<file path="config.mk">
export PLATFORM = ihp-sg13g2
export DESIGN_NAME = core_scheduler
export DESIGN_NICKNAME = d
export VERILOG_FILES = /design/src/rtl/core_scheduler.sv
export SDC_FILE = /design/constraint.sdc
export NUM_CORES = 1
export LEC_CHECK = 0
export CAP_MARGIN = 20
export CORE_UTILIZATION = 30
export DETAILED_ROUTE_END_ITERATION = 6
export DONT_BUFFER_PORTS = 1
export GPL_TIMING_DRIVEN = 0
export PLACE_DENSITY = 0.46
export SETUP_SLACK_MARGIN = 0.15
export SYNTH_ARGS = -nofsm -noshare
export SYNTH_HDL_FRONTEND = slang
export SYNTH_SLANG_ARGS = --single-unit
</file>
<file path="constraint.sdc">
create_clock -name clk -period 3.2 [get_ports clk]
set_input_delay 0.48 -clock clk [delete_from_list [all_inputs] [get_ports clk]]
set_output_delay 0.48 -clock clk [all_outputs]
set_load 0.005 [all_outputs]
</file>
<file path="src/rtl/core_scheduler.sv">
// Per-core instruction sequencer: fetch, decode, operand request,
// memory wait, execute and writeback, with retired-instruction count.
module core_scheduler #(
  parameter int Threads_per_block = 4,
  parameter int pc_bits = 8,
  parameter int count_bits = 16
) (
  input  logic                           clk,
  input  logic                           reset,
  input  logic                           enable,
  input  logic                           start,
  input  logic [2:0]                     fetcher_state,
  input  logic [2*Threads_per_block-1:0] lsu_state,
  input  logic                           decoded_ret,
  input  logic [pc_bits-1:0]             next_pc,
  output logic [2:0]                     core_state,
  output logic [pc_bits-1:0]             current_pc,
  output logic [count_bits-1:0]          retired,
  output logic                           done
);

  typedef enum logic [2:0] {
    IDLE    = 3'b000,
    FETCH   = 3'b001,
    DECODE  = 3'b010,
    REQUEST = 3'b011,
    WAIT    = 3'b100,
    EXECUTE = 3'b101,
    UPDATE  = 3'b110,
    DONE    = 3'b111
  } state_t;

  localparam logic [2:0] FETCHED = 3'b010;

  state_t                  state_q, state_d;
  logic [pc_bits-1:0]      pc_q, pc_d;
  logic [count_bits-1:0]   ret_q, ret_d;
  logic                    done_q, done_d;
  logic                    mem_busy;

  // REQUESTING (01) and WAITING (10) are the only codes whose bits differ
  always_comb begin
    mem_busy = 1'b0;
    for (int i = 0; i < Threads_per_block; i++) begin
      mem_busy = mem_busy | (lsu_state[2*i] ^ lsu_state[2*i+1]);
    end
  end

  always_comb begin
    state_d = state_q;
    pc_d    = pc_q;
    ret_d   = ret_q;
    done_d  = done_q;
    case (state_q)
      IDLE: begin
        if (start) begin
          state_d = FETCH;
          pc_d    = '0;
          ret_d   = '0;
          done_d  = 1'b0;
        end
      end
      FETCH: begin
        if (fetcher_state == FETCHED) state_d = DECODE;
      end
      DECODE:  state_d = REQUEST;
      REQUEST: state_d = WAIT;
      WAIT: begin
        if (!mem_busy) state_d = EXECUTE;
      end
      EXECUTE: state_d = UPDATE;
      UPDATE: begin
        ret_d = ret_q + 1'b1;
        if (decoded_ret) begin
          state_d = DONE;
          done_d  = 1'b1;
        end else begin
          state_d = FETCH;
          pc_d    = next_pc;
        end
      end
      DONE: begin
        if (!start) begin
          state_d = IDLE;
          done_d  = 1'b0;
        end
      end
      default: state_d = IDLE;
    endcase
  end

  always_ff @(posedge clk or negedge reset) begin
    if (!reset) begin
      state_q <= IDLE;
      pc_q    <= '0;
      ret_q   <= '0;
      done_q  <= 1'b0;
    end else if (enable) begin
      state_q <= state_d;
      pc_q    <= pc_d;
      ret_q   <= ret_d;
      done_q  <= done_d;
    end
  end

  assign core_state = state_q;
  assign current_pc = pc_q;
  assign retired    = ret_q;
  assign done       = done_q;

endmodule

</file>
==> metrics.csv, run 1 <==
stage,metric,value,unit
outcome,status,"complete, no violations",
floorplan,die area,18400,um^2
floorplan,Initial Util,30.9,%
clock_network,post-CTS setup buffers,0,
synth,Post-Syn Instances,178,
critical_path,r2r worst-path depth,10,
critical_path,worst-path cell chain,buf_4 -> buf_1 -> nor2_1 -> and4_1 -> buf_8 -> buf_1 -> buf_8 -> buf_1 -> nor2_1 -> mux2_1,
critical_path,"setup slack, reg-to-reg",1.54,ns
min_path,hold crit path type,register to register,
drt,drc violations,0,
synth,Syn Nets,202,
drt,initial DRC count,87,
clock_network,maximum clock path buffer count,2,
placement,IO Port Bufs,0,
critical_path,Crit path required time,3.29,ns
synth,YS warnings,1,
cells_and_area,share of layout cells above drive strength 1,9.95,%
synth,syn avg cell area,17.0,um^2
global_route,vias in the first global route,1360,
drt,Vias per Instance,6.71,
synth,library cells used by synthesis,32,
global_route,pin count of the biggest net entering global routing,29,
synth,sequential-to-total area share from yosys stat,45.2,%
pwr,leak pwr,426,nW
cells_and_area,Diodes inserted,0,
global_route,Tot GR Track Use,4.82,%
pwr,total power,914,uW
clock_network,"Clk Latency, worst-skew pair",0.20,ns
placement,routability cong.,0.592,
global_route,first-pass GRT wire length,9620,um
sta,clock skew,0.00448,ns
job,max_cap viols,0,
drt,DRT Pass-1 Iters,4,
drt,Routed WL per cell,32.9,um
critical_path,endpoint type of the worst setup path,register,
clock_network,CTS tree,built,
sta,Fin Setup TNS,0,ns
sta,RSZ-0062 raised after global routing,no,
critical_path,Setup CP Type,register to register,
floorplan,die width,136,um
min_path,hold depth,1,
floorplan,Die H,136,um
global_route,grt ovf,0,
clock_network,Clock transition at path regs,0.05,ns
sta,setup violators final,0,
cells_and_area,Final nets,217,
critical_path,critical-path maximum fanout,8,
sta,Slew @ Worst Pin,0.239,ns
placement,Final HPWL DP,5000,um
drt,DRT antenna net count,0,
synth,Area contributors post-synth,"dfrbpq_1 45%, mux2_1 9.6%, and2_1 3.9%",
drt,DR vias,1281,
sta,final hold violation count,0,
floorplan,number of I/O pins,52,
critical_path,Critical path destination,retired[7],
synth,Synth Flop Type,dfrbpq_1,
clock_network,post-cts repair resize count,0,
floorplan,Rows,26,
global_route,initial antenna violation count,0,
cells_and_area,area grow syn2layout,4.31,%
drt,WL final,6280,um
pwr,PwrDens,289,nW/um^2
critical_path,reg-to-reg critical path endpoint,retired[7],
critical_path,crit path max-delay cell type,and4_1,
critical_path,CP dominant cell by count,buf_1,
sta,fin crit period,1.66,ns
clock_network,CTS Buf Count,5,
synth,synthesis-stage register bit count,28,
synth,Synth Cell Area,3030,um^2
clock_network,post-cts hold buffer count,0,
critical_path,CP arrival,1.74,ns
synth,share of the synthesized area in the top cell type,45.2,%
clock_network,clock net sink count,28,
clock_network,CTS Root Cell,buf_4,
sta,Final period util,51.8,%
floorplan,core area,9810,um^2
floorplan,Well Taps,0,
sta,fmax,604,MHz
sta,max-slew headroom at the worst pin,90.5,%
critical_path,crit path launch type,register,
sta,max-fanout violation count,0,
critical_path,Worst Setup SP,core_state[0],
synth,Synth area leader,dfrbpq_1,
critical_path,Critical R2R Launch,core_state[0],
sta,Slew Limit Fails,0,
critical_path,"slowest stage delay, CP",0.21,ns
pwr,peak supply drop,2080,uV
clock_network,htree depth,2,
==> power by group <==
part,switching [mW],internal (mW)
Sequential,0.0328,0.531
Clock,0.0741,0.0579
Combinational,0.119,0.0983
==> cells in the mapped netlist (2+ instances only) <==
library cell,count
dfrbpq_1,28
mux2_1,16
nor2_1,16
and2_1,13
nand2_1,10
o21ai_1,10
inv_1,9
a21oi_1,8
nand3_1,8
nor2b_1,7
xor2_1,7
nor3_1,6
and4_1,4
buf_8,4
nand2b_1,4
nand4_1,4
a221oi_1,3
buf_4,3
nor4_2,3
a22oi_1,2
and3_1,2
==> critical path: cells and delay by family, from the launching register on <==
kind          cells  cell delay, ns
buf+inv           6            0.81
simple gates      3            0.42
flops             1            0.20
mux               1            0.11
==> kinds of logic after synthesis <==
| logic type | share of synthesized area [%] |
|---|---|
| and+or+nand+nor | 26.7 |
| DFF | 45.2 |
| AOI/OAI and AO/OA | 7.95 |
| buffers and inverters | 6.70 |
| muxes | 9.57 |
| xor gates and xnor gates | 3.83 |
==> stage by stage <==
stage	setup slack [ns]	hold WS, ns	instance area, um^2	utilization (%)	std cells
4_1_cts	1.51	0.336	3160	32.2	191
3_5_place_dp	1.41	0.322	3090	31.5	186
5_1_grt	1.39	0.346	3160	32.2	191
2_1_floorplan	1.97	0.294	3030	-	178
3_3_place_gp	1.87	0.334	3030	30.9	178
6_report	1.54	0.337	3160	32.2	191
==> final cells by class <==
class	instances	area (um^2)
fillers	659	6650
multi-input cells	132	1460
flip-flops and latches	28	1370
plain buffers	9	154
clock buffers	5	72.6
repair buffers	8	58.1
inverters	9	49.0
==> cell usage in the layout, fill, tap and decap left out, types with 2 or more instances in the layout <==
cell type,n
nor3_1,6
a22oi_1,2
buf_1,9
nor2b_1,7
and4_1,4
nand2b_1,4
xor2_1,7
nand2_1,10
nand4_1,4
buf_8,4
nor2_1,16
buf_4,8
a21oi_1,8
and3_1,2
nand3_1,8
and2_1,13
inv_1,9
nor4_2,3
a221oi_1,3
dfrbpq_1,28
mux2_1,16
o21ai_1,10
==> registers in the layout, indices dropped and copies added, names as in the netlist <==
name	count
retired	16
done	1
current_pc	8
core_state	3
==> layer usage <==
layer	wire length (um)	vias up	global-route usage (%)
Metal5	0	-	0
Metal4	66	0	0
Metal3	2790	14	7.40
Metal2	3430	599	12.5
Metal1	-	668	-
==> worst min path at each step <==
stage	endpoint	slack [ns]	startpoint
6_report	current_pc[0]	0.34	current_pc[0]
5_1_grt	core_state[2]	0.35	core_state[2]
4_1_cts	core_state[2]	0.34	core_state[2]
3_5_place_dp	core_state[2]	0.32	core_state[2]
3_3_place_gp	current_pc[0]	0.33	current_pc[0]
2_1_floorplan	retired[13]	0.29	retired[13]
Note: power is estimated with default switching activity, not from simulation.
==> inputs of run 2 (changes only) <==
==> constraint.sdc (replaced) <==
create_clock -name clk -period 1.7 [get_ports clk]
set_input_delay 0.255 -clock clk [delete_from_list [all_inputs] [get_ports clk]]
set_output_delay 0.255 -clock clk [all_outputs]
set_load 0.005 [all_outputs]
==> metrics.csv, run 2 (synthesized netlist as in run 1, its figures left out) <==
stage,metric,value,unit
cells_and_area,"commonest non-fill, non-tap cell in the layout",dfrbpq_1,
floorplan,Die H,136,um
critical_path,r2r worst-path depth,7,
sta,fin crit period,1.46,ns
critical_path,Crit path required time,1.79,ns
critical_path,endpoint type of the worst setup path,register,
sta,Min Hold Slack,0.150,ns
placement,pre-CTS setup slack,0.0227,ns
drt,Routed WL per cell,32.9,um
cells_and_area,Finished Layout Cells,191,
cells_and_area,design area,3170,um^2
floorplan,core area,9810,um^2
global_route,Tot GR Track Use,4.83,%
drt,drc violations,0,
sta,setup violators final,0,
sta,max-slew headroom at the worst pin,90.7,%
drt,initial DRC count,90,
clock_network,CTS tree,built,
cells_and_area,max reg flops,16,
sta,Final Worst Setup Slack,0.242,ns
global_route,pin count of the biggest net entering global routing,29,
sta,final hold violation count,0,
clock_network,clock net sink count,28,
global_route,first-pass GRT wire length,9630,um
floorplan,Rows,26,
pwr,leak pwr,426,nW
drt,Vias per Instance,6.71,
critical_path,Setup CP Type,register to register,
cells_and_area,Final nets,217,
outcome,status,"complete, no violations",
job,max_cap viols,0,
clock_network,maximum clock path buffer count,2,
floorplan,die area,18400,um^2
floorplan,die width,136,um
floorplan,Initial Util,30.9,%
drt,Metal4 Wirelength,66,um
critical_path,CP arrival,1.55,ns
pwr,PwrDens,545,nW/um^2
critical_path,Critical R2R Launch,core_state[2],
floorplan,Well Taps,0,
sta,fmax,686,MHz
min_path,hold crit path type,primary input to asynchronous set/reset pin,
drt,DR vias,1281,
pwr,peak supply drop,3900,uV
sta,Slew Limit Fails,0,
cells_and_area,"commonest non-fill, non-tap cells in the layout","28 x dfrbpq_1, 16 x mux2_1, 15 x nor2_1",
clock_network,"Clk Latency, worst-skew pair",0.20,ns
critical_path,reg-to-reg critical path endpoint,retired[10],
clock_network,Clock transition at path regs,0.05,ns
sta,Slew @ Worst Pin,0.234,ns
sta,Fin Setup TNS,0,ns
global_route,grt ovf,0,
placement,Post-DP Area,3090,um^2
placement,Post-Place Cells,186,
cells_and_area,Diodes inserted,0,
global_route,initial antenna violation count,0,
placement,Final HPWL DP,5000,um
critical_path,critical-path maximum fanout,8,
clock_network,CTS Buf Count,5,
sta,clock skew,0.00535,ns
clock_network,CTS Root Cell,buf_4,
cells_and_area,area grow syn2layout,4.61,%
drt,DRT Pass-1 Iters,4,
placement,routability cong.,0.592,
critical_path,"setup slack, reg-to-reg",0.24,ns
critical_path,crit path launch type,register,
placement,IO Port Bufs,0,
drt,WL final,6290,um
sta,Final period util,85.8,%
drt,Metal3 wire length,2790,um
clock_network,post-CTS setup buffers,0,
cells_and_area,share of layout cells above drive strength 1,12.0,%
sta,RSZ-0062 raised after global routing,no,
drt,DRT antenna net count,0,
global_route,vias in the first global route,1360,
drt,Metal2 wire length,3440,um
sta,max-fanout violation count,0,
clock_network,htree depth,2,
floorplan,number of I/O pins,52,
-- run 2: cell types whose count changed in the layout (fill, tap and decap cells not counted) --
cell / before / now
nor2_1: 16 / 15
buf_1: 9 / 6
nor2_2: 1 / 2
buf_2: 1 / 4
-- run 2: power by group --
group,switching [mW],internal (mW),total [mW]
combinational,0.226,0.191,0.417
sequential,0.0634,0.999,1.06
clock,0.139,0.109,0.248
total,0.428,1.30,1.73
-- run 2: worst max path at each step --
stage | startpoint | to | slack (ns) | cells after the start
after floorplan | retired[1] | retired[15] | 0.64 | 5
after global placement | retired[0] | retired[15] | 0.49 | 5
after detailed placement | core_state[0] | retired[7] | 0.02 | 10
after CTS | core_state[0] | retired[7] | 0.17 | 10
after global routing | core_state[2] | retired[10] | 0.15 | 7
final | core_state[2] | retired[10] | 0.24 | 7
-- run 2: cell type report --
class | instances | area, um^2
fill | 657 | 6640
multi-input combinational | 132 | 1460
sequential | 28 | 1370
buffer | 9 | 154
clock buffer | 5 | 72.6
timing repair buffer | 8 | 63.5
inverter | 9 | 49.0
-- run 2: per-stage QoR --
stage / power [mW] / util (%)
final: 1.73 / 32.3
after global routing: 1.82 / 32.3
after CTS: 1.74 / 32.3
after detailed placement: 1.49 / 31.5
after global placement: 1.45 / 30.9
after floorplan: 1.36 / -
-- run 2: repair_timing --
| item | 4_1_cts | 5_1_grt |
|---|---|---|
| hold buffers | 0 | 0 |
| endpoints found under the setup margin | 8 | 4 |
| gates cloned | 0 | 0 |
| hold endpoints to repair | 0 | 0 |
| gates resized for setup | 2 | 2 |
-- run 2: per-layer routing --
metal	track usage (%)	part of all wire, %	vias to the layer above
Metal5	0	0	-
Metal4	0	1.0	0
Metal3	7.42	44	15
Metal2	12.5	55	598
Metal1	-	-	668
-- run 2: worst max-delay path, cell delays in order, from the launching register on --
cell and delay (ns):
dfrbpq_1 0.21, buf_1 0.18, inv_1 0.14, mux2_1 0.18, buf_4 0.10, buf_1 0.18, nor4_2 0.18, mux2_1 0.18
==> inputs of run 3 (changes only) <==
--- a/config.mk
+++ b/config.mk
@@ -6,6 +6,7 @@
 export NUM_CORES = 1
 export LEC_CHECK = 0
 export CAP_MARGIN = 20
+export CORE_MARGIN = 18
 export CORE_UTILIZATION = 30
 export DETAILED_ROUTE_END_ITERATION = 6
 export DONT_BUFFER_PORTS = 1
==> metrics.csv, run 3 (synthesized netlist as in run 1, its figures left out) <==
stage,metric,value,unit
critical_path,CP arrival,1.53,ns
floorplan,Well Taps,0,
cells_and_area,share of layout cells above drive strength 1,12.6,%
sta,setup violators final,0,
clock_network,Clock transition at path regs,0.05,ns
sta,Final Worst Setup Slack,0.257,ns
pwr,Sw Ratio,25.2,%
job,max_cap viols,0,
drt,DRT antenna net count,0,
clock_network,CTS Root Cell,buf_4,
global_route,Metal4 usage,0,%
cells_and_area,fill count,663,
sta,max-slew headroom at the worst pin,91.3,%
clock_network,htree depth,2,
sta,Slew @ Worst Pin,0.219,ns
critical_path,endpoint type of the worst setup path,register,
clock_network,CTS Buf Count,5,
global_route,Metal2 Track Usage GR,12.4,%
floorplan,number of I/O pins,52,
cells_and_area,Finished Layout Cells,191,
critical_path,Crit path required time,1.79,ns
drt,Routed WL per cell,34.2,um
floorplan,die area,18600,um^2
cells_and_area,Final nets,217,
placement,Final HPWL DP,5080,um
pwr,combinational share of power,24.1,%
drt,initial DRC count,98,
clock_network,"Clk Latency, worst-skew pair",0.20,ns
placement,Post-Place Cells,186,
critical_path,critical-path maximum fanout,8,
pwr,clock share of power,14.6,%
floorplan,Die H,137,um
sta,final hold violation count,0,
floorplan,die width,137,um
global_route,busiest grt layer,Metal2,
drt,Vias per Instance,6.73,
sta,Final period util,84.9,%
drt,drc violations,0,
sta,Min Hold Slack,0.152,ns
floorplan,Rows,26,
cells_and_area,max reg flops,16,
global_route,initial antenna violation count,0,
floorplan,core area,9860,um^2
cells_and_area,area grow syn2layout,4.67,%
clock_network,post-CTS setup buffers,0,
sta,RSZ-0062 raised after global routing,no,
critical_path,Setup CP Type,register to register,
cells_and_area,"commonest non-fill, non-tap cells in the layout","28 x dfrbpq_1, 16 x mux2_1, 15 x nor2_1",
placement,Post-DP Area,3090,um^2
pwr,total power,1.74,mW
pwr,internal power,1.30,mW
cells_and_area,area occupied by multi-input gates,1460,um^2
global_route,Metal3 GRT Util,7.76,%
drt,DRT Pass-1 Iters,4,
placement,IO Port Bufs,0,
sta,fmax,693,MHz
global_route,Tot GR Track Use,4.90,%
global_route,vias in the first global route,1343,
pwr,sw power,438,uW
cells_and_area,Diodes inserted,0,
sta,clock skew,0.00805,ns
cells_and_area,register area,1370,um^2
drt,DR vias,1286,
drt,WL final,6530,um
sta,Slew Limit Fails,0,
floorplan,Initial Util,30.8,%
placement,routability cong.,0.475,
pwr,PwrDens,548,nW/um^2
min_path,hold crit path type,primary input to asynchronous set/reset pin,
sta,max-fanout violation count,0,
clock_network,maximum clock path buffer count,2,
cells_and_area,"commonest non-fill, non-tap cell in the layout",dfrbpq_1,
cells_and_area,design area,3180,um^2
pwr,leak pwr,428,nW
pwr,part of the power in registers,61.3,%
critical_path,crit path launch type,register,
sta,fin crit period,1.44,ns
global_route,grt ovf,0,
global_route,pin count of the biggest net entering global routing,29,
pwr,peak supply drop,5950,uV
clock_network,clock net sink count,28,
outcome,status,"complete, no violations",
placement,pre-CTS setup slack,-0.00828,ns
global_route,first-pass GRT wire length,9900,um
clock_network,CTS tree,built,
-- run 3: cell count changes in the layout (fill, tap and decap cells not counted) --
| cell | change |
|---|---|
| buf_1 | -1 |
| buf_2 | +1 |
-- run 3: final timing paths --
check	from	to	slack [ns]	cells after the start
setup / recovery	core_state[0]	retired[10]	0.26	10
hold / removal	reset	retired[7]	0.15	0
min in group clk	start	core_state[2]	0.21	2
setup reg to reg	core_state[0]	retired[10]	0.26	10
max in group asynchronous	reset	current_pc[4]	1.51	0
hold reg to reg	current_pc[3]	current_pc[3]	0.34	1
-- run 3: area by class of cell --
class | count | share of cell area [%]
multi-input combinational | 132 | 46.1
sequential | 28 | 43.2
buffer | 9 | 4.86
clock buffer | 5 | 2.29
timing repair buffer | 8 | 2.06
inverter | 9 | 1.54
-- run 3: metal layers --
| metal | vias to the layer above | wire (um) |
|---|---|---|
| Metal3 | 15 | 2970 |
| Metal2 | 604 | 3510 |
| Metal4 | 0 | 43 |
| Metal1 | 667 | - |
| Metal5 | - | 0 |
-- run 3: power by group through the flow --
stage / Combinational, mW / Sequential [mW] / Clock, mW
after floorplan: 0.304 / 1.06 / 0
after global placement: 0.364 / 1.09 / 0
after detailed placement: 0.411 / 1.08 / 0
after CTS: 0.418 / 1.07 / 0.262
after global routing: 0.467 / 1.08 / 0.284
final: 0.420 / 1.07 / 0.254
-- run 3: critical path, cell delays in order, from the launching register on --
cell and delay, ns:
dfrbpq_1 0.20, buf_4 0.09, buf_2 0.12, nor2_2 0.10
and4_1 0.20, buf_8 0.09, buf_2 0.13, buf_8 0.10
buf_2 0.13, nor2_1 0.05, mux2_1 0.12
-- run 3: what timing repair did --
| action | 4_1_cts | 5_1_grt |
|---|---|---|
| endpoints found under the setup margin | 8 | 8 |
| hold buffers | 0 | 0 |
| gates resized for setup | 3 | 2 |
| pin swaps | 0 | 0 |
-- run 3: metrics by stage --
step / util (%) / TNS (ns)
after floorplan: - / 0
after global placement: 30.8 / 0
after detailed placement: 31.4 / -0.00828
after CTS: 32.2 / 0
after global routing: 32.2 / 0
final: 32.2 / 0
